File: src/rtl/add_serial_arb.sv
// Round-robin sequencer that shares one bit-serial 8-bit adder among NREQ requesters.
// Each operation runs launch, wait, capture, release and gap on the adder, then returns the sum.
module add_serial_arb #(
    parameter int NREQ    = 4,
    parameter int ADD_LAT = 10
) (
    input  logic              clk,
    input  logic              rst,
    input  logic [NREQ-1:0]   req,
    input  logic [8*NREQ-1:0] req_a,
    input  logic [8*NREQ-1:0] req_b,
    output logic [NREQ-1:0]   gnt,
    output logic [NREQ-1:0]   rsp_valid,
    output logic [7:0]        rsp_data,
    output logic              busy,
    output logic              add_en,
    output logic [7:0]        add_a,
    output logic [7:0]        add_b,
    input  logic [7:0]        add_out
);
    localparam int IW = (NREQ > 1) ? $clog2(NREQ) : 1;
    localparam int CW = (ADD_LAT > 1) ? $clog2(ADD_LAT) : 1;

    typedef enum logic [2:0] {
        S_IDLE    = 3'd0,
        S_LAUNCH  = 3'd1,
        S_WAIT    = 3'd2,
        S_CAPTURE = 3'd3,
        S_RELEASE = 3'd4,
        S_GAP     = 3'd5
    } state_t;

    state_t          r_state;
    logic [IW-1:0]   r_ptr;
    logic [IW-1:0]   r_idx;
    logic [CW-1:0]   r_cnt;
    logic [IW-1:0]   w_win;
    logic [IW-1:0]   w_nxt;
    logic            w_any;

    // First requester at or after p, wrapping at NREQ; returns p when none is requesting.
    function automatic logic [IW-1:0] rr_pick(input logic [NREQ-1:0] r, input logic [IW-1:0] p);
        logic [2*NREQ-1:0] dbl;
        logic [IW-1:0]     pick;
        logic              found;
        int                j;
        dbl   = {r, r} >> p;
        pick  = p;
        found = 1'b0;
        for (int k = 0; k < NREQ; k++) begin
            j = int'(p) + k;
            if (j >= NREQ) begin
                j = j - NREQ;
            end
            if (!found && dbl[k]) begin
                pick  = IW'(j);
                found = 1'b1;
            end
        end
        return pick;
    endfunction

    function automatic logic [NREQ-1:0] onehot(input logic [IW-1:0] i);
        return NREQ'(1) << i;
    endfunction

    // Arbitration decision for the current IDLE cycle and the pointer that follows it.
    always_comb begin
        w_any = |req;
        w_win = rr_pick(req, r_ptr);
        if (w_win == IW'(NREQ - 1)) begin
            w_nxt = '0;
        end else begin
            w_nxt = w_win + IW'(1);
        end
    end

    // Sequencer FSM; every output is registered and set on the transition into its state.
    always_ff @(posedge clk) begin
        if (rst) begin
            r_state   <= S_IDLE;
            r_ptr     <= '0;
            r_idx     <= '0;
            r_cnt     <= '0;
            gnt       <= '0;
            rsp_valid <= '0;
            rsp_data  <= 8'h00;
            busy      <= 1'b0;
            add_en    <= 1'b0;
            add_a     <= 8'h00;
            add_b     <= 8'h00;
        end else begin
            gnt       <= '0;
            rsp_valid <= '0;
            add_en    <= 1'b0;
            case (r_state)
                S_IDLE: begin
                    if (w_any) begin
                        r_idx   <= w_win;
                        r_ptr   <= w_nxt;
                        add_a   <= req_a[8*w_win +: 8];
                        add_b   <= req_b[8*w_win +: 8];
                        gnt     <= onehot(w_win);
                        add_en  <= 1'b1;
                        busy    <= 1'b1;
                        r_state <= S_LAUNCH;
                    end else begin
                        busy    <= 1'b0;
                    end
                end
                S_LAUNCH: begin
                    r_cnt   <= CW'(ADD_LAT - 1);
                    r_state <= S_WAIT;
                end
                S_WAIT: begin
                    if (r_cnt == '0) begin
                        r_state <= S_CAPTURE;
                    end else begin
                        r_cnt   <= r_cnt - CW'(1);
                    end
                end
                S_CAPTURE: begin
                    rsp_data <= add_out;
                    // Second enable pulse returns the adder from done to idle.
                    add_en   <= 1'b1;
                    r_state  <= S_RELEASE;
                end
                S_RELEASE: begin
                    rsp_valid <= onehot(r_idx);
                    r_state   <= S_GAP;
                end
                S_GAP: begin
                    busy    <= 1'b0;
                    r_state <= S_IDLE;
                end
                default: begin
                    busy    <= 1'b0;
                    r_state <= S_IDLE;
                end
            endcase
        end
    end
endmodule

File: config.mk
export PLATFORM = ihp-sg13g2
export DESIGN_NAME = add_serial_arb
export DESIGN_NICKNAME = d
export VERILOG_FILES = /design/src/rtl/add_serial_arb.sv
export SDC_FILE = /design/constraint.sdc
export NUM_CORES = 1
export LEC_CHECK = 0
export BUFFER_PORTS_ARGS = -buffer_cell sg13g2_buf_2
export CORE_MARGIN = 20
export CORE_UTILIZATION = 40
export DETAILED_ROUTE_END_ITERATION = 12
export GPL_TIMING_DRIVEN = 1
export PLACE_DENSITY = 0.68
export SLEW_MARGIN = 10
export SYNTH_ARGS = -nofsm -noshare
export SYNTH_HDL_FRONTEND = slang
export SYNTH_SLANG_ARGS = --single-unit
export TNS_END_PERCENT = 20
File: constraint.sdc
create_clock -name clk -period 2.89 [get_ports clk]
set_input_delay 0 -clock clk [delete_from_list [all_inputs] [get_ports clk]]
set_output_delay 0 -clock clk [all_outputs]
set_load 0.01 [all_outputs]
File: ihp-sg13g2_excerpts/config.mk
# From ihp-sg13g2/config.mk (excerpt)
# The design's config.mk overrides what is set with ?=.
export DONT_USE_CELLS += \
sg13g2_lgcp_1 \
sg13g2_sighold \
sg13g2_slgcp_1 \
sg13g2_dfrbp_2
export CORE_MARGIN ?= 17.5
export PLACE_DENSITY ?= 0.65
export MIN_ROUTING_LAYER    ?= Metal2
export MAX_ROUTING_LAYER    ?= Metal5
File: ihp-sg13g2_excerpts/tech.lef
# From ihp-sg13g2/lef/sg13g2_tech.lef (excerpt)
LAYER Metal1
  TYPE ROUTING ;
  DIRECTION HORIZONTAL ;
  PITCH 0.42 ;
  WIDTH 0.16 ;
END Metal1
LAYER Metal2
  TYPE ROUTING ;
  DIRECTION VERTICAL ;
  PITCH 0.48 ;
  WIDTH 0.20 ;
END Metal2
LAYER Metal3
  TYPE ROUTING ;
  DIRECTION HORIZONTAL ;
  PITCH 0.42 ;
  WIDTH 0.20 ;
END Metal3
LAYER Metal4
  TYPE ROUTING ;
  DIRECTION VERTICAL ;
  PITCH 0.48 ;
  WIDTH 0.20 ;
END Metal4
LAYER Metal5
  TYPE ROUTING ;
  DIRECTION HORIZONTAL ;
  PITCH 0.42 ;
  WIDTH 0.20 ;
END Metal5
# From ihp-sg13g2/lef/sg13g2_stdcell.lef (excerpt)
SITE CoreSite
  CLASS CORE ;
  SIZE 0.48 BY 3.78 ;
END CoreSite
File: ihp-sg13g2_excerpts/setRC.tcl
# From ihp-sg13g2/setRC.tcl (excerpt)
# kohm/um and pF/um, for estimates until the routed wires are extracted.
set_layer_rc -layer Metal2 -resistance 2.53519E-03 -capacitance 1.69121E-04
set_layer_rc -layer Metal3 -resistance 1.54329E-03 -capacitance 1.82832E-04
set_layer_rc -layer Metal4 -resistance 6.31424E-04 -capacitance 1.66454E-04
set_layer_rc -layer Metal5 -resistance 6.84051E-04 -capacitance 8.57431E-05
set_wire_rc -signal -resistance 2.07259E-03 -capacitance 1.73072E-04
set_wire_rc -clock -resistance 2.48603E-03 -capacitance 1.44812E-04
File: ihp-sg13g2_excerpts/cells.lib
/* Excerpt of the cell library that the flow read, with its values unchanged. It holds, for a
   selection of cell families, the type with the most total area after synthesis of the first run.
   Some cells of the worst setup path after layout of the first run are included. Delay tables are
   given for some arcs of that path, cut to the rows and columns near its slews and loads. Of an
   arc's conditions, only those that set its delay on the path are kept. Further tables are
   examples, with their first few index points only. Other cells, attributes and tables are omitted.
   */
/* ihp-sg13g2/lib/sg13g2_stdcell_typ_1p20V_25C.lib */
library (sg13g2_stdcell_typ_1p20V_25C) {
  delay_model : table_lookup;
  capacitive_load_unit (1,pf);
  leakage_power_unit : "1pW";
  time_unit : "1ns";
  voltage_unit : "1V";
  nom_temperature : 25;
  nom_voltage : 1.2;
  operating_conditions (sg13g2_stdcell_typ_1p20V_25C) {
    process : 1;
    temperature : 25;
    voltage : 1.2;
  }
  lu_table_template (TIMING_DELAY_7x7ds1) {
    variable_1 : input_net_transition;
    variable_2 : total_output_net_capacitance;
  }
  power_lut_template (passive_POWER_7x1ds1) {
    variable_1 : input_transition_time;
  }
  cell (sg13g2_a22oi_1) {
    area : 10.8486;
    pin (Y) {
      direction : "output";
      function : "!((A1*A2)+(B1*B2))";
      max_capacitance : 0.3;
      timing () {
        related_pin : "B1";
        timing_sense : negative_unate;
        timing_type : combinational;
        when : "(A1 * !A2)";
        cell_rise (TIMING_DELAY_7x7ds1) {
          index_1 ("0.0186, 0.0966, 0.174");
          index_2 ("0.001, 0.0234");
          values ( \
            "0.0570122, 0.189285", \
            "0.0875936, 0.225227", \
            "0.108453, 0.259634" \
          );
        }
      }
    }
    pin (A1) {
      direction : "input";
      capacitance : 0.00310361;
      rise_capacitance : 0.00308057;
      fall_capacitance : 0.00312665;
    }
    pin (A2) {
      direction : "input";
      capacitance : 0.00309569;
      rise_capacitance : 0.00314706;
      fall_capacitance : 0.00304433;
    }
    pin (B1) {
      direction : "input";
      capacitance : 0.00303787;
      rise_capacitance : 0.00317505;
      fall_capacitance : 0.0029007;
    }
    pin (B2) {
      direction : "input";
      capacitance : 0.00301539;
      rise_capacitance : 0.00307879;
      fall_capacitance : 0.002952;
    }
  }
  cell (sg13g2_buf_1) {
    area : 7.2576;
    pin (X) {
      direction : "output";
      function : "A";
      max_capacitance : 0.3;
      timing () {
        related_pin : "A";
        timing_sense : positive_unate;
        timing_type : combinational;
        cell_fall (TIMING_DELAY_7x7ds1) {
          index_1 ("0.0966, 0.174, 0.3294");
          index_2 ("0.0234, 0.039, 0.0648");
          values ( \
            "0.142136, 0.177085, 0.234525", \
            "0.163464, 0.198522, 0.256115", \
            "0.194589, 0.229552, 0.287209" \
          );
        }
      }
    }
    pin (A) {
      direction : "input";
      capacitance : 0.00226339;
      rise_capacitance : 0.00229273;
      fall_capacitance : 0.00223405;
    }
  }
  cell (sg13g2_dfrbpq_1) {
    area : 48.9888;
    cell_leakage_power : 510.516;
    pin (Q) {
      direction : "output";
      function : "IQ";
      max_capacitance : 0.3;
      timing () {
        related_pin : "CLK";
        timing_sense : non_unate;
        timing_type : rising_edge;
        cell_rise (TIMING_DELAY_7x7ds1) {
          index_1 ("0.0186, 0.0966");
          index_2 ("0.001, 0.0234, 0.039");
          values ( \
            "0.156312, 0.221556, 0.264872", \
            "0.193883, 0.259702, 0.303134" \
          );
        }
      }
    }
    pin (CLK) {
      direction : "input";
      capacitance : 0.00276968;
      rise_capacitance : 0.00296935;
      fall_capacitance : 0.00253673;
      internal_power () {
        rise_power (passive_POWER_7x1ds1) {
          index_1 ("0.0186, 0.0966, 0.174");
          values ( \
            "0.0110468, 0.0106605, 0.0106869" \
          );
        }
      }
    }
    pin (D) {
      direction : "input";
      capacitance : 0.00141962;
      rise_capacitance : 0.00140953;
      fall_capacitance : 0.00142972;
    }
    pin (RESET_B) {
      direction : "input";
      capacitance : 0.00508666;
      rise_capacitance : 0.00509659;
      fall_capacitance : 0.00507838;
    }
    ff (IQ,IQN) {
      clear : "RESET_B'";
      clocked_on : "CLK";
      next_state : "D";
    }
  }
  cell (sg13g2_mux2_1) {
    area : 18.144;
    cell_leakage_power : 246.339;
    pin (X) {
      direction : "output";
      function : "(!S*A0)+(S*A1)";
      max_capacitance : 0.3;
      timing () {
        related_pin : "S";
        timing_sense : positive_unate;
        timing_type : combinational;
        when : "(!A0 * A1)";
        cell_fall (TIMING_DELAY_7x7ds1) {
          index_1 ("0.0966, 0.174, 0.3294");
          index_2 ("0.001, 0.0234");
          values ( \
            "0.13872, 0.20482", \
            "0.160688, 0.228133", \
            "0.194421, 0.265247" \
          );
        }
      }
    }
    pin (A0) {
      direction : "input";
      capacitance : 0.00278055;
      rise_capacitance : 0.00282301;
      fall_capacitance : 0.00273808;
    }
    pin (A1) {
      direction : "input";
      capacitance : 0.00288461;
      rise_capacitance : 0.0029269;
      fall_capacitance : 0.00284232;
    }
    pin (S) {
      direction : "input";
      capacitance : 0.00505031;
      rise_capacitance : 0.00509659;
      fall_capacitance : 0.00500403;
    }
  }
  cell (sg13g2_nand2_1) {
    area : 7.2576;
    cell_leakage_power : 81.2456;
    pin (Y) {
      direction : "output";
      function : "!(A*B)";
      max_capacitance : 0.3;
    }
    pin (A) {
      direction : "input";
      capacitance : 0.00288593;
      rise_capacitance : 0.00292764;
      fall_capacitance : 0.00284422;
    }
    pin (B) {
      direction : "input";
      capacitance : 0.00297812;
      rise_capacitance : 0.00309603;
      fall_capacitance : 0.0028602;
    }
  }
  cell (sg13g2_nand4_1) {
    area : 10.8864;
    pin (Y) {
      direction : "output";
      function : "!(A*B*C*D)";
      max_capacitance : 0.3;
      timing () {
        related_pin : "D";
        timing_sense : negative_unate;
        timing_type : combinational;
        cell_fall (TIMING_DELAY_7x7ds1) {
          index_1 ("0.0186, 0.0966");
          index_2 ("0.001, 0.0234");
          values ( \
            "0.0829563, 0.26089", \
            "0.108794, 0.289985" \
          );
        }
      }
    }
    pin (A) {
      direction : "input";
      capacitance : 0.00287103;
      rise_capacitance : 0.00290247;
      fall_capacitance : 0.00283958;
    }
    pin (B) {
      direction : "input";
      capacitance : 0.00301034;
      rise_capacitance : 0.00310698;
      fall_capacitance : 0.00291369;
    }
    pin (C) {
      direction : "input";
      capacitance : 0.00302907;
      rise_capacitance : 0.00313842;
      fall_capacitance : 0.00291972;
    }
    pin (D) {
      direction : "input";
      capacitance : 0.00299934;
      rise_capacitance : 0.00312127;
      fall_capacitance : 0.00287742;
    }
  }
  cell (sg13g2_nor2b_1) {
    area : 9.072;
    pin (Y) {
      direction : "output";
      function : "!(A+!B_N)";
      max_capacitance : 0.3;
      timing () {
        related_pin : "A";
        timing_sense : negative_unate;
        timing_type : combinational;
        cell_fall (TIMING_DELAY_7x7ds1) {
          index_1 ("0.0966, 0.174");
          index_2 ("0.001, 0.0234, 0.039");
          values ( \
            "0.0430792, 0.119788, 0.157283", \
            "0.0544813, 0.15415, 0.198173" \
          );
        }
      }
    }
    pin (A) {
      direction : "input";
      capacitance : 0.00292348;
      rise_capacitance : 0.00299738;
      fall_capacitance : 0.00284958;
    }
    pin (B_N) {
      direction : "input";
      capacitance : 0.00226593;
      rise_capacitance : 0.00229613;
      fall_capacitance : 0.00223574;
    }
  }
  cell (sg13g2_o21ai_1) {
    area : 9.072;
    pin (Y) {
      direction : "output";
      function : "!((A1+A2)*B1)";
      max_capacitance : 0.3;
      timing () {
        related_pin : "A2";
        timing_sense : negative_unate;
        timing_type : combinational;
        cell_rise (TIMING_DELAY_7x7ds1) {
          index_1 ("0.0186, 0.0966");
          index_2 ("0.001, 0.0234");
          values ( \
            "0.0584838, 0.216364", \
            "0.0878974, 0.251992" \
          );
        }
      }
    }
    pin (A1) {
      direction : "input";
      capacitance : 0.00337155;
      rise_capacitance : 0.00346418;
      fall_capacitance : 0.00327892;
    }
    pin (A2) {
      direction : "input";
      capacitance : 0.0033406;
      rise_capacitance : 0.00352754;
      fall_capacitance : 0.00315366;
    }
    pin (B1) {
      direction : "input";
      capacitance : 0.00320963;
      rise_capacitance : 0.00329962;
      fall_capacitance : 0.00311964;
    }
  }
}
# After elaboration in Yosys (flattened, before gate mapping)
# Cells that the tools add are included.
[word_totals]
in_bits = 78
reg_bits = 45
out_inout_bits = 34
[classes]
bitwise = 3
n_shift = 5
n_eq_ne = 8
n_mux = 20
add_sub_neg = 9
magnitude_cmp = 4
reduce_logical = 16
[ops]
columns = ["cell", "count"]
rows = [
  ["$shiftx A32 B6 Y8", 2],
  ["$mux W2", 9],
  ["$pmux W3 S5", 1],
  ["$ge A3 B3 Y1 const B", 3],
  ["$pmux W4 S2", 1],
  ["$reduce_or A4 Y1", 2],
  ["$shl A1 B2 Y4 const A", 2],
  ["$shr A8 B2 Y4", 1],
  ["$sub A2 B1 Y2 const B", 4],
  ["$add A2 B2 Y3 const B", 2],
  ["$eq A3 B2 Y1 const B", 2],
  ["$mux W3", 2],
  ["$ne A2 B2 Y1 const B", 3],
  ["$reduce_and A2 Y1", 3],
  ["$logic_not A4 Y1", 1],
  ["$mux W1", 4],
  ["$mux W4", 1],
  ["$pmux W1 S2", 2],
  ["$sub A4 B1 Y4 const B", 1],
  ["$add A2 B1 Y3 const B", 1],
  ["$eq A3 B1 Y1 const B", 1],
  ["$eq A3 B3 Y1 const B", 1],
  ["$ge A2 B3 Y1 const B", 1],
  ["$logic_and A1 B1 Y1", 3],
  ["other kinds (8)", 12],
]

# Depth between registers and ports, before layout
# Gate-level depths: netlist of the first run.
[logic_depth]
ltp_word = 13
ltp_mapped = 8

# Least setup slack after synthesis of the first run
# Ideal clock, no wire load.
[synth_path]
path_kind = "register to register"
start = "register r_ptr[1]"
end = "register gnt[2]"
setup_slack_ns = 1.766
path_stages_with_launch = 8
t_arrival_ns = 1.008
synth_period_minus_slack_ns = 1.124
required_ns = 2.773
cell_sequence = "dfrbpq_1 -> or2_1 -> o21ai_1 -> o21ai_1 -> and3_1 -> buf_2 -> buf_4 -> and2_1"
[synth_via]
elab_chain_cells = 12
word_cells_on_any_way = 30
cone_classes = "add/sub (7); order compare (4); shift (2); mux (11); reduce/logical (6)"
[synth_rtl]
columns = ["item", "line_no", "text"]
rows = [
  ["start, declared", "34", "logic [IW-1:0] r_ptr;"],
  ["start signal, assigned", "100", "r_ptr <= w_nxt;"],
  ["branches (longest 10 deep; another with $add A2 B1 Y3)", "n/a", ""],
  ["$mux W2 *", "55", "if (!found && dbl[k]) begin"],
  ["$shl A1 B2 Y4 *", "64", "return NREQ'(1) << i;"],
  ["end signal, assigned", "103", "gnt <= onehot(w_win);"],
  ["end, declared", "12", "output logic [NREQ-1:0] gnt,"],
]
# Every way passes the cells marked *.
# A chain may end at the register's enable or synchronous reset.

# Worst setup path in the final report of the first run
[layout_path]
start = "register r_ptr[1]"
end = "register add_a[3]"
[layout_via]
elab_chain_cells = 12
word_cells_on_any_way = 30
cone_classes = "add/sub (7); order compare (4); shift (2); mux (11); reduce/logical (6)"
[layout_rtl]
columns = ["item", "line_no", "text"]
rows = [
  ["branches (longest 10 deep; another with $add A2 B1 Y3)", "n/a", ""],
  ["$mux W2 *", "55", ""],
  ["$shiftx A32 B6 Y8 *", "101", "add_a <= req_a[8*w_win +: 8];"],
  ["end signal, assigned", "101", ""],
  ["end, declared", "17", "output logic [7:0] add_a,"],
]
# Marked as above.

# Use of the excerpt's cells after synthesis of the first run
[synth_cells_by_type]
columns = ["cell_type", "count", "total_area_um2"]
rows = [
  ["dfrbpq_1", 45, 2204.5],
  ["mux2_1", 32, 580.6],
  ["nand2_1", 53, 384.7],
  ["a22oi_1", 18, 195.3],
  ["o21ai_1", 10, 90.7],
  ["buf_1", 6, 43.5],
  ["nor2b_1", 4, 36.3],
  ["nand4_1", 1, 10.9],
  ["types not in the excerpt (22)", 89, 869.1],
  ["all cells", 258, 4415.6],
]

# Slew, load and delay along the final worst setup path of the first run
# Extracted parasitics: loads include the wires, and delays are computed at the effective capacitance, not at the whole load.
[layout_launch]
path_kind = "register to register"
launch_clk_at_ns = 0.2226
[layout_arcs]
columns = ["cell_type", "arc", "edge_in_out", "wire_delay_in_ns", "input_transition_ns", "fanout", "load_pF", "cell_delay_ns"]
rows = [
  ["dfrbpq_1", "CLK to Q", "rise to rise", 0.0000, 0.0444, 7, 0.0278, 0.2464],
  ["nor2b_1", "A to Y", "rise to fall", 0.0002, 0.1186, 1, 0.0044, 0.0588],
  ["o21ai_1", "A2 to Y", "fall to rise", 0.0000, 0.0386, 1, 0.0038, 0.0863],
  ["nand4_1", "D to Y", "rise to fall", 0.0000, 0.0757, 4, 0.0194, 0.2496],
  ["buf_1", "A to X", "fall to fall", 0.0003, 0.2388, 7, 0.0407, 0.2148],
  ["buf_1", "A to X", "fall to fall", 0.0008, 0.1324, 8, 0.0489, 0.2085],
  ["mux2_1", "S to X", "fall to fall", 0.0004, 0.1563, 1, 0.0054, 0.1689],
  ["a22oi_1", "B1 to Y", "fall to rise", 0.0000, 0.0407, 1, 0.0066, 0.0991],
  ["nand2_1", "B to Y", "rise to fall", 0.0001, 0.0949, 1, 0.0029, 0.0680],
]
[layout_path_end]
t_arrival_ns = 1.6248
required_ns = 2.9993
setup_slack_ns = 1.3745

==> results of run 1 <==
power groups by stage:
stage / Combinational (W) / Sequential [W] / Clock, W
after floorplan: 0.000288 / 0.00104 / 0
after global placement: 0.000433 / 0.00103 / 0
after detailed placement: 0.000438 / 0.00103 / 0
after CTS: 0.000446 / 0.00102 / 0.000265
after global routing: 0.000489 / 0.00103 / 0.000285
final: 0.000441 / 0.00102 / 0.000255
synth_stat cells, drive strengths merged:
cell / instances / share of area [%]
nand2: 53 / 8.7
dfrbpq: 45 / 50
mux2: 32 / 13
a21oi: 18 / 3.7
a22oi: 18 / 4.4
buf: 15 / 3.8
nor2: 15 / 2.6
nor3: 10 / 2.2
o21ai: 10 / 2.1
inv: 7 / 0.86
and2: 6 / 1.2
nand2b: 6 / 1.4
nor2b: 4 / 0.82
or2: 4 / 0.82
a21o: 2 / 0.58
a221oi: 2 / 0.66
nand3: 2 / 0.41
nand3b: 2 / 0.58
nor4: 2 / 0.74
xnor2: 2 / 0.66
and3: 1 / 0.29
nand4: 1 / 0.25
tiehi: 1 / 0.16
sequential cells by signal, summed over array words and instances, names as in the netlist:
signal	count
add_a	8
add_b	8
rsp_data	8
gnt	4
r_cnt	4
rsp_valid	4
r_state	3
r_idx	2
r_ptr	2
add_en	1
busy	1
path summary, 6_finish.rpt:
path	startpoint	to	slack, ns	cells past startpoint
hold / removal	req_b[30]	add_b[6]	0.05	4
setup / recovery	r_ptr[1]	add_a[3]	1.37	8
hold reg to reg	r_idx[1]	rsp_valid[0]	0.30	1
setup reg to reg	r_ptr[1]	add_a[3]	1.37	8
cell families after synthesis:
| family | Yosys count |
|---|---|
| flip-flops | 45 |
| XOR/XNOR | 2 |
| buffers and inverters | 22 |
| AO/OA/AOI/OAI | 50 |
| AND/OR/NAND/NOR | 106 |
| multiplexers | 32 |
| other | 1 |
worst max-delay path, cell delays in order (launching register included):
cell and delay, ns:
dfrbpq_1 0.25, nor2b_1 0.06, o21ai_1 0.09, nand4_1 0.25, buf_1 0.21, buf_1 0.21
mux2_1 0.17, a22oi_1 0.10, nand2_1 0.07
routing by layer:
layer   vias up  track usage [%]  part of all wire, %
Metal5        -                0                    0
Metal4        0                0                 0.55
Metal3       14             9.71                   43
Metal2      959             16.4                   57
Metal1     1237                -                    -
stage by stage:
stage	cell area [sq um]	cells	util [%]
after floorplan	4740	302	-
after global placement	5710	416	53.4
after detailed placement	5710	416	53.4
after CTS	6000	437	56.2
after global routing	6000	437	56.2
final	6000	437	56.2
layout make-up:
| type | count | area, sq um |
|---|---|---|
| Clock buffer | 9 | 131 |
| Clock inverter | 3 | 16.3 |
| Fill cell | 620 | 4680 |
| Inverter | 7 | 38.1 |
| Multi-Input combinational cell | 190 | 2000 |
| Sequential cell | 45 | 2200 |
| Tie cell | 45 | 327 |
| Timing Repair Buffer | 138 | 1280 |
==> impl_metrics.env, run 1 <==
export IMPL_place_gp_congestion=0.589
export IMPL_p_int_w=0.00132
export IMPL_syn_cell_area_sq_mm=0.00442
export IMPL_dpl_hpwl_um=7980
export IMPL_synth_warnings=1
export IMPL_num_tap_cells=0
export IMPL_muxShareOfSynthArea_pct=13.1
export IMPL_vias=2210
export IMPL_critPathCaptureType="flop"
export IMPL_place_ws_ns=1.37
export IMPL_avgRoutedWirePerCell_um=22.3
export IMPL_clockRootBuffer="buf_4"
export IMPL_overflow=0
export IMPL_synth_comb_area_leader="simple AND/OR/NAND/NOR gates"
export IMPL_pin_count=112
export IMPL_seqPwrFrac_pct=59.5
export IMPL_synthCells=258
export IMPL_fmax_ghz=0.660
export IMPL_status="finished clean"
export IMPL_die_w_um=145
export IMPL_die_y_um=145
export IMPL_cts_sinks=45
export IMPL_layout_drive_gt1_share_pct=28.6
export IMPL_final_cell_mix="buf_2, nand2_1, dfrbpq_1, tiehi, mux2_1"
export IMPL_via_per_inst=5.06
export IMPL_initial_utilization_pct=41.4
export IMPL_setup_violations=0
export IMPL_worstMarginPinSlew_ns=0.239
export IMPL_wl_um=9740
export IMPL_clkSlewWorstSetupHoldPaths_ns=0.05
export IMPL_drc_errors=0
export IMPL_layout_area_overhead_vs_synth_pct=35.9
export IMPL_dr_wl_metal3_um=4160
export IMPL_switching_share_pct=23.0
export IMPL_yosys_area_share_simple_pct=20.1
export IMPL_track_usage_pct=6.33
export IMPL_grt_pass1_wl_um=15100
export IMPL_arrival_ns=1.62
export IMPL_ir_worst_vdd_v=0.00473
export IMPL_clk_latency_ns=0.22
export IMPL_layout_setup_ws_ns=1.37
export IMPL_hold_viol_final=0
export IMPL_maxCapViolations=0
export IMPL_finalSetupTns_ns=0
export IMPL_ant_nets=0
export IMPL_antenna_found_initial=0
export IMPL_power_share_clock_pct=14.9
export IMPL_io_buffers=111
export IMPL_synth_seq_cells=45
export IMPL_crit_fanout=8
export IMPL_cts_tree="done"
export IMPL_rows=27
export IMPL_finalClockSkew_ns=0.00514
export IMPL_synth_compound_area_share_pct=11.4
export IMPL_final_common_cell="buf_2"
export IMPL_post_route_period_util_pct=52.4
export IMPL_antenna_cells=0
export IMPL_cts_resized=0
export IMPL_dr_pass1_iters=4
export IMPL_metal2_length_um=5520
export IMPL_fin_hold_ws_ns=0.0455
export IMPL_wl_metal4_um=54
export IMPL_cp_required_ns=3.00
export IMPL_drv_fanout=0
export IMPL_combPwrFrac_pct=25.6
export IMPL_clockBufferDepth=2
export IMPL_cts_max_level=3
export IMPL_cp_start_kind="flop"
export IMPL_ys_types=30
export IMPL_drt_initial_drc_count=78
export IMPL_avgSynthCellArea_sq_um=17.1
export IMPL_hp_class="in -> reg"
export IMPL_max_slew_margin_pct=90.5
export IMPL_grt_setup_unrepaired="false"
export IMPL_powerDensity_mw_per_mm2=286
export IMPL_synthXorXnorAreaFrac_pct=0.657
export IMPL_p_sw_w=0.000395
export IMPL_fin_crit_ns=1.52
export IMPL_num_nets_final=514
export IMPL_ys_seq_area_share_pct=49.9
export IMPL_power_total_w=0.00172
export IMPL_cts_buffers_inserted=9
export IMPL_core_area_sq_mm=0.0107
export IMPL_holdBufCountCts=9
export IMPL_dieArea_sq_mm=0.0210
export IMPL_leakagePower_nw=320
export IMPL_grt_pass1_vias=2383
export IMPL_cts_setup_buffers=0
export IMPL_path_class="reg -> reg"
export IMPL_drv_slew=0
export IMPL_grt_max_degree=9
No activity file was read; power rests on OpenSTA's default activity.
==> run 2, diff against run 1 <==
==> constraint.sdc (replaced) <==
create_clock -name clk -period 1.5 [get_ports clk]
set_input_delay 0 -clock clk [delete_from_list [all_inputs] [get_ports clk]]
set_output_delay 0 -clock clk [all_outputs]
set_load 0.01 [all_outputs]
==> run 2 against run 1 <==
  * Final area up 0.39%
  * Clock-buffer cell count unchanged
  * Non-clock buffer count up 2
  * Global-route usage up 0.15 points
  * Sequential cell count unchanged
  * Critical path depth unchanged
  * Sequential share of layout area down 0.14 points
  * Routed wire length up 0.16%
  * Largest cell class unchanged
==> impl_metrics.env, run 2 (synthesis gave the netlist of run 1 again) <==
export IMPL_status="finished clean"
export IMPL_clkSlewWorstSetupHoldPaths_ns=0.05
export IMPL_cts_tree="done"
export IMPL_grt_max_degree=9
export IMPL_fin_hold_ws_ns=0.0462
export IMPL_via_per_inst=5.18
export IMPL_cp_required_ns=1.61
export IMPL_final_cell_mix="buf_2, nand2_1, dfrbpq_1, tiehi, mux2_1"
export IMPL_path_class="reg -> reg"
export IMPL_ant_nets=0
export IMPL_reg_top3="add_a: 8 flops, add_b: 8 flops, rsp_data: 8 flops"
export IMPL_dpl_hpwl_um=8170
export IMPL_leakagePower_nw=321
export IMPL_core_area_sq_mm=0.0107
export IMPL_cts_max_level=3
export IMPL_fin_cells=439
export IMPL_layout_area_overhead_vs_synth_pct=36.4
export IMPL_crit_buf_inv=2
export IMPL_pin_count=112
export IMPL_worstReg2RegEnd="add_b[1]"
export IMPL_arrival_ns=1.45
export IMPL_hp_start="req_a[24]"
export IMPL_cp_top_family="buffers and inverters"
export IMPL_avgRoutedWirePerCell_um=22.2
export IMPL_finalClockSkew_ns=0.00388
export IMPL_place_ws_ns=0.150
export IMPL_drc_errors=0
export IMPL_drv_fanout=0
export IMPL_critPathMaxStageDelay_ns=0.24
export IMPL_initial_utilization_pct=41.4
export IMPL_num_nets_final=516
export IMPL_wl_metal4_um=118
export IMPL_hp_class="in -> reg"
export IMPL_powerDensity_mw_per_mm2=551
export IMPL_fmax_ghz=0.744
export IMPL_hold_viol_final=0
export IMPL_vias=2275
export IMPL_power_total_w=0.00332
export IMPL_cp_slowest_cell="dfrbpq_1"
export IMPL_critPathCaptureType="flop"
export IMPL_cp_cell_sequence="nor2b_1, o21ai_1, nand4_1, buf_2, buf_1, mux2_1, a22oi_1, nand2_1"
export IMPL_layout_setup_ws_ns=0.157
export IMPL_drt_initial_drc_count=99
export IMPL_grt_pass1_vias=2401
export IMPL_clockRootBuffer="buf_4"
export IMPL_track_usage_pct=6.49
export IMPL_antenna_cells=0
export IMPL_dp_cells=418
export IMPL_die_w_um=145
export IMPL_cts_sinks=45
export IMPL_finalSetupTns_ns=0
export IMPL_fin_crit_ns=1.34
export IMPL_hold_path_end="add_a[0]"
export IMPL_io_buffers=111
export IMPL_rrSetupSlack_ns=0.16
export IMPL_worstMarginPinSlew_ns=0.248
export IMPL_post_route_period_util_pct=89.6
export IMPL_final_common_cell="buf_2"
export IMPL_cts_resized=0
export IMPL_drv_slew=0
export IMPL_place_gp_congestion=0.591
export IMPL_cts_buffers_inserted=9
export IMPL_dr_wl_metal3_um=4160
export IMPL_metal2_length_um=5470
export IMPL_overflow=0
export IMPL_dr_pass1_iters=4
export IMPL_rows=27
export IMPL_ir_worst_vdd_v=0.00368
export IMPL_timing_rr_start="r_ptr[1]"
export IMPL_antenna_found_initial=0
export IMPL_layout_drive_gt1_share_pct=29.6
export IMPL_clockBufferDepth=2
export IMPL_maxCapViolations=0
export IMPL_grt_pass1_wl_um=15500
export IMPL_ff2ff_path_depth=8
export IMPL_dr_max_layer_used="Metal4"
export IMPL_hold_path_depth=4
export IMPL_cp_start_kind="flop"
export IMPL_grt_setup_unrepaired="false"
export IMPL_clk_latency_ns=0.22
export IMPL_num_tap_cells=0
export IMPL_wl_um=9750
export IMPL_dieArea_sq_mm=0.0210
export IMPL_die_y_um=145
export IMPL_crit_fanout=8
export IMPL_max_slew_margin_pct=90.1
export IMPL_setup_violations=0
[run 2: worst max path at each step]
| stage | slack (ns) | startpoint | cells after the start | endpoint |
|---|---|---|---|---|
| after CTS | 0.14 | r_ptr[1] | 8 | add_b[3] |
| after global placement | 0.17 | r_ptr[1] | 8 | add_b[1] |
| after global routing | 0.07 | r_ptr[1] | 8 | add_b[4] |
| final | 0.16 | r_ptr[1] | 8 | add_b[1] |
| after floorplan | 0.38 | r_ptr[1] | 7 | gnt[2] |
| after detailed placement | 0.15 | r_ptr[1] | 8 | add_b[3] |
[run 2: layout make-up]
| class | count | area (sq um) |
|---|---|---|
| Sequential cell | 45 | 2200 |
| Tie cell | 45 | 327 |
| Fill cell | 617 | 4660 |
| Clock inverter | 3 | 16.3 |
| Inverter | 7 | 38.1 |
| Multi-Input combinational cell | 190 | 2000 |
| Timing Repair Buffer | 140 | 1310 |
| Clock buffer | 9 | 131 |
[run 2: routing by layer]
metal   GRT usage [%]  vias up
Metal2           17.1     1004
Metal5              0        -
Metal4              0        0
Metal1              -     1243
Metal3           9.71       28
[run 2: timing repair]
| item | 4_1_cts | 5_1_grt |
|---|---|---|
| setup buffers | 0 | 0 |
| endpoints found under the hold margin | 9 | 0 |
| endpoints found under the setup margin | 0 | 0 |
| hold buffers | 9 | 0 |
[run 2: worst register-to-register path, stage by stage, from the launching register on]
cell and delay, ns:
dfrbpq_1 0.24, nor2b_1 0.06, o21ai_1 0.09, nand4_1 0.15, buf_2 0.18, buf_1 0.20
mux2_1 0.17, a22oi_1 0.08, nand2_1 0.06
[run 2: metrics by stage]
step           utilization, %  area, sq um
4_1_cts                  56.4         6020
6_report                 56.4         6020
5_1_grt                  56.4         6020
3_5_place_dp             53.7         5730
2_1_floorplan               -         4740
3_3_place_gp             53.7         5730
[run 2: report_power, final]
group / switching (W) / total [W] / internal (W)
Clock: 0.000257 / 0.000484 / 0.000227
Combinational: 0.000420 / 0.000861 / 0.000441
Sequential: 0.0000847 / 0.00198 / 0.00189
Total: 0.000762 / 0.00332 / 0.00256
==> run 3, diff against run 2 <==
--- a/config.mk
+++ b/config.mk
@@ -5,12 +5,13 @@
 export SDC_FILE = /design/constraint.sdc
 export NUM_CORES = 1
 export LEC_CHECK = 0
+export ABC_AREA = 1
 export BUFFER_PORTS_ARGS = -buffer_cell sg13g2_buf_2
 export CORE_MARGIN = 20
 export CORE_UTILIZATION = 40
 export DETAILED_ROUTE_END_ITERATION = 12
 export GPL_TIMING_DRIVEN = 1
-export PLACE_DENSITY = 0.68
+export PLACE_DENSITY = 0.65
 export SLEW_MARGIN = 10
 export SYNTH_ARGS = -nofsm -noshare
 export SYNTH_HDL_FRONTEND = slang
==> run 3 against run 2 <==
  * The flow now finishes with violations (setup timing)
  * Register-to-register slack lost 0.19 ns
  * Sequential cell count is the same
  * Maximum frequency shrank 13%
  * Clock power grew 1%
==> impl_metrics.env, run 3 <==
export IMPL_status="complete, but fails checks"
export IMPL_violations="setup timing"
export IMPL_overflow=0
export IMPL_dr_max_layer_used="Metal4"
export IMPL_cts_max_level=3
export IMPL_final_cell_mix="buf_2, nand3_1, nand2_1, nand2b_1, tiehi"
export IMPL_drc_errors=0
export IMPL_grt_setup_unrepaired="true"
export IMPL_track_usage_pct=6.93
export IMPL_avgSynthCellArea_sq_um=13.8
export IMPL_critPathMaxStageDelay_ns=0.19
export IMPL_multi_input_area_sq_mm=0.00251
export IMPL_grt_pass1_wl_um=18600
export IMPL_avgRoutedWirePerCell_um=20.7
export IMPL_metal2_length_um=6430
export IMPL_synth_flop_cell="dfrbpq_1"
export IMPL_path_class="reg -> reg"
export IMPL_dr_pass1_iters=4
export IMPL_p_sw_w=0.00178
export IMPL_switching_share_pct=32.8
export IMPL_arrival_ns=1.64
export IMPL_ys_top_cells_by_area="dfrbpq_1, nand3_1, nand2b_1"
export IMPL_ir_worst_vdd_v=0.00935
export IMPL_synth_top_cell_by_area="dfrbpq_1"
export IMPL_hp_class="in -> reg"
export IMPL_p_int_w=0.00364
export IMPL_cp_required_ns=1.61
export IMPL_maxCapViolations=0
export IMPL_clockBufferDepth=2
export IMPL_clk_latency_ns=0.23
export IMPL_yosys_top_cells_count="nand3_1, nand2_1, nand2b_1"
export IMPL_fillers=745
export IMPL_drv_slew=0
export IMPL_seqPwrFrac_pct=41.0
export IMPL_setup_violations=15
export IMPL_wl_metal4_um=142
export IMPL_cts_tree="done"
export IMPL_drt_initial_drc_count=91
export IMPL_post_route_period_util_pct=102
export IMPL_fin_crit_ns=1.54
export IMPL_antenna_found_initial=0
export IMPL_fin_hold_ws_ns=0.0959
export IMPL_cp_cell_sequence="buf_8, inv_8, nand2_2, nand2_2, nand2_2, nand2_2, nor2_2, nand2_2, nand2_2, xnor2_1, buf_2, nor2_2, buf_8, nand3_1, nand2_1, nor2b_1, nor2b_1"
export IMPL_die_w_um=155
export IMPL_ant_nets=0
export IMPL_initial_utilization_pct=42.3
export IMPL_layout_drive_gt1_share_pct=30.8
export IMPL_regArea_sq_mm=0.00221
export IMPL_postPlaceCellArea_sq_mm=0.00670
export IMPL_cp_start_kind="flop"
export IMPL_powerDensity_mw_per_mm2=761
export IMPL_yosysMostFrequentCell="nand3_1"
export IMPL_crit_buf_inv=4
export IMPL_cp_slowest_cell="dfrbpq_2"
export IMPL_antenna_cells=0
export IMPL_ys_types=27
export IMPL_fmax_ghz=0.651
export IMPL_grt_max_degree=9
export IMPL_layout_area_overhead_vs_synth_pct=33.9
export IMPL_dpl_hpwl_um=10100
export IMPL_core_area_sq_mm=0.0126
export IMPL_synth_warnings=1
export IMPL_combPwrFrac_pct=49.9
export IMPL_synthCells=386
export IMPL_cts_buffers_inserted=9
export IMPL_ff2ff_path_depth=17
export IMPL_leakagePower_nw=377
export IMPL_syn_cell_area_sq_mm=0.00532
export IMPL_ys_seq_area_share_pct=41.4
export IMPL_power_share_clock_pct=9.0
export IMPL_max_slew_margin_pct=88.9
export IMPL_synth_top_cell_area_share_pct=41.4
export IMPL_critPathCaptureType="flop"
export IMPL_place_gp_congestion=0.566
export IMPL_pin_count=112
export IMPL_worstMarginPinSlew_ns=0.278
export IMPL_via_per_inst=4.80
export IMPL_io_buffers=111
export IMPL_finalClockSkew_ns=0.00346
export IMPL_timing_critical_path_mode_cell="nand2_2"
export IMPL_rows=29
export IMPL_clockRootBuffer="buf_4"
export IMPL_dieArea_sq_mm=0.0241
export IMPL_die_y_um=155
export IMPL_num_nets_final=665
export IMPL_power_total_w=0.00542
export IMPL_clkSlewWorstSetupHoldPaths_ns=0.05
export IMPL_drv_fanout=0
export IMPL_wl_um=12200
export IMPL_layout_setup_ws_ns=-0.0366
export IMPL_grt_pass1_vias=2935
export IMPL_hold_viol_final=0
export IMPL_vias=2821
export IMPL_synth_seq_cells=45
export IMPL_reg_top3="add_a: 8 flops, add_b: 8 flops, rsp_data: 8 flops"
export IMPL_crit_fanout=7
export IMPL_cp_top_family="simple AND/OR/NAND/NOR gates"
export IMPL_num_tap_cells=0
export IMPL_final_common_cell="buf_2"
export IMPL_fin_area_sq_mm=0.00712
export IMPL_cts_sinks=45
export IMPL_worstSetupPathDepth=17
export IMPL_hold_path_depth=5
export IMPL_dr_wl_metal3_um=5590
[run 3: cell types whose count changed in the layout (fill, tap and decap cells not counted), sizes merged, moves of 18 or more]
cell	previous run	this run
nand3	2	60
nor2b	4	33
mux2	32	0
buf	140	166
nand2	53	72
a22oi	18	0
inv	10	45
nand2b	6	49
[run 3: area by class of cell]
type | count | area share, %
Clock inverter | 3 | 0.229
Clock buffer | 9 | 1.83
Inverter | 42 | 3.67
Timing Repair Buffer | 166 | 23.5
Sequential cell | 45 | 31.0
Multi-Input combinational cell | 278 | 35.2
Tie cell | 45 | 4.58
[run 3: power groups by stage]
| stage | clock [W] | combinational (W) | sequential [W] |
|---|---|---|---|
| after floorplan | 0 | 0.00181 | 0.00227 |
| after global placement | 0 | 0.00249 | 0.00224 |
| after detailed placement | 0 | 0.00252 | 0.00225 |
| after CTS | 0.000515 | 0.00256 | 0.00222 |
| after global routing | 0.000562 | 0.00300 | 0.00225 |
| final | 0.000489 | 0.00271 | 0.00222 |
[run 3: worst reg2reg max path, delay by kind of cell, from the launching register on]
kind                      cells  stage delay (ns)
buffers and inverters         4             0.36
and+or+nand+nor              12             0.74
xor gates and xnor gates      1             0.11
DFF                           1             0.19
[run 3: worst paths after layout]
check / end / from / slack (ns)
worst max-delay path: add_b[0] / r_ptr[0] / -0.04
worst min-delay path: add_b[6] / req_b[22] / 0.1
worst max register to register: add_b[0] / r_ptr[0] / -0.04
worst min register to register: rsp_valid[1] / r_idx[1] / 0.29
[run 3: stage by stage]
step | setup WS, ns | utilization, % | TNS [ns] | instances
after detailed placement | -0.00979 | 53.3 | -0.0379 | 560
after global placement | -0.0118 | 53.3 | -0.0118 | 560
after floorplan | 0.0706 | - | 0 | 430
after global routing | -0.160 | 56.6 | -2.26 | 588
after CTS | -0.0176 | 55.7 | -0.0890 | 582
final | -0.0366 | 56.6 | -0.237 | 588
[run 3: kinds of logic after synthesis]
| kind of cell | share of synthesized area [%] |
|---|---|
| AO/OA/AOI/OAI | 5.80 |
| XOR/XNOR | 0.273 |
| buffers and inverters | 11.7 |
| flip-flops | 41.4 |
| other | 0.136 |
| AND/OR/NAND/NOR | 40.7 |
[run 3: metal layers]
| layer | track usage [%] | vias up |
|---|---|---|
| Metal4 | 0 | 0 |
| Metal3 | 11.4 | 21 |
| Metal2 | 16.9 | 1188 |
| Metal5 | 0 | - |
| Metal1 | - | 1612 |
[run 3: what timing repair did]
action	CTS	global route
endpoints found under the hold margin	10	0
setup buffers	1	6
setup endpoints to repair	13	22
gates resized for setup	3	15
pin swaps	3	22
hold buffers	9	0
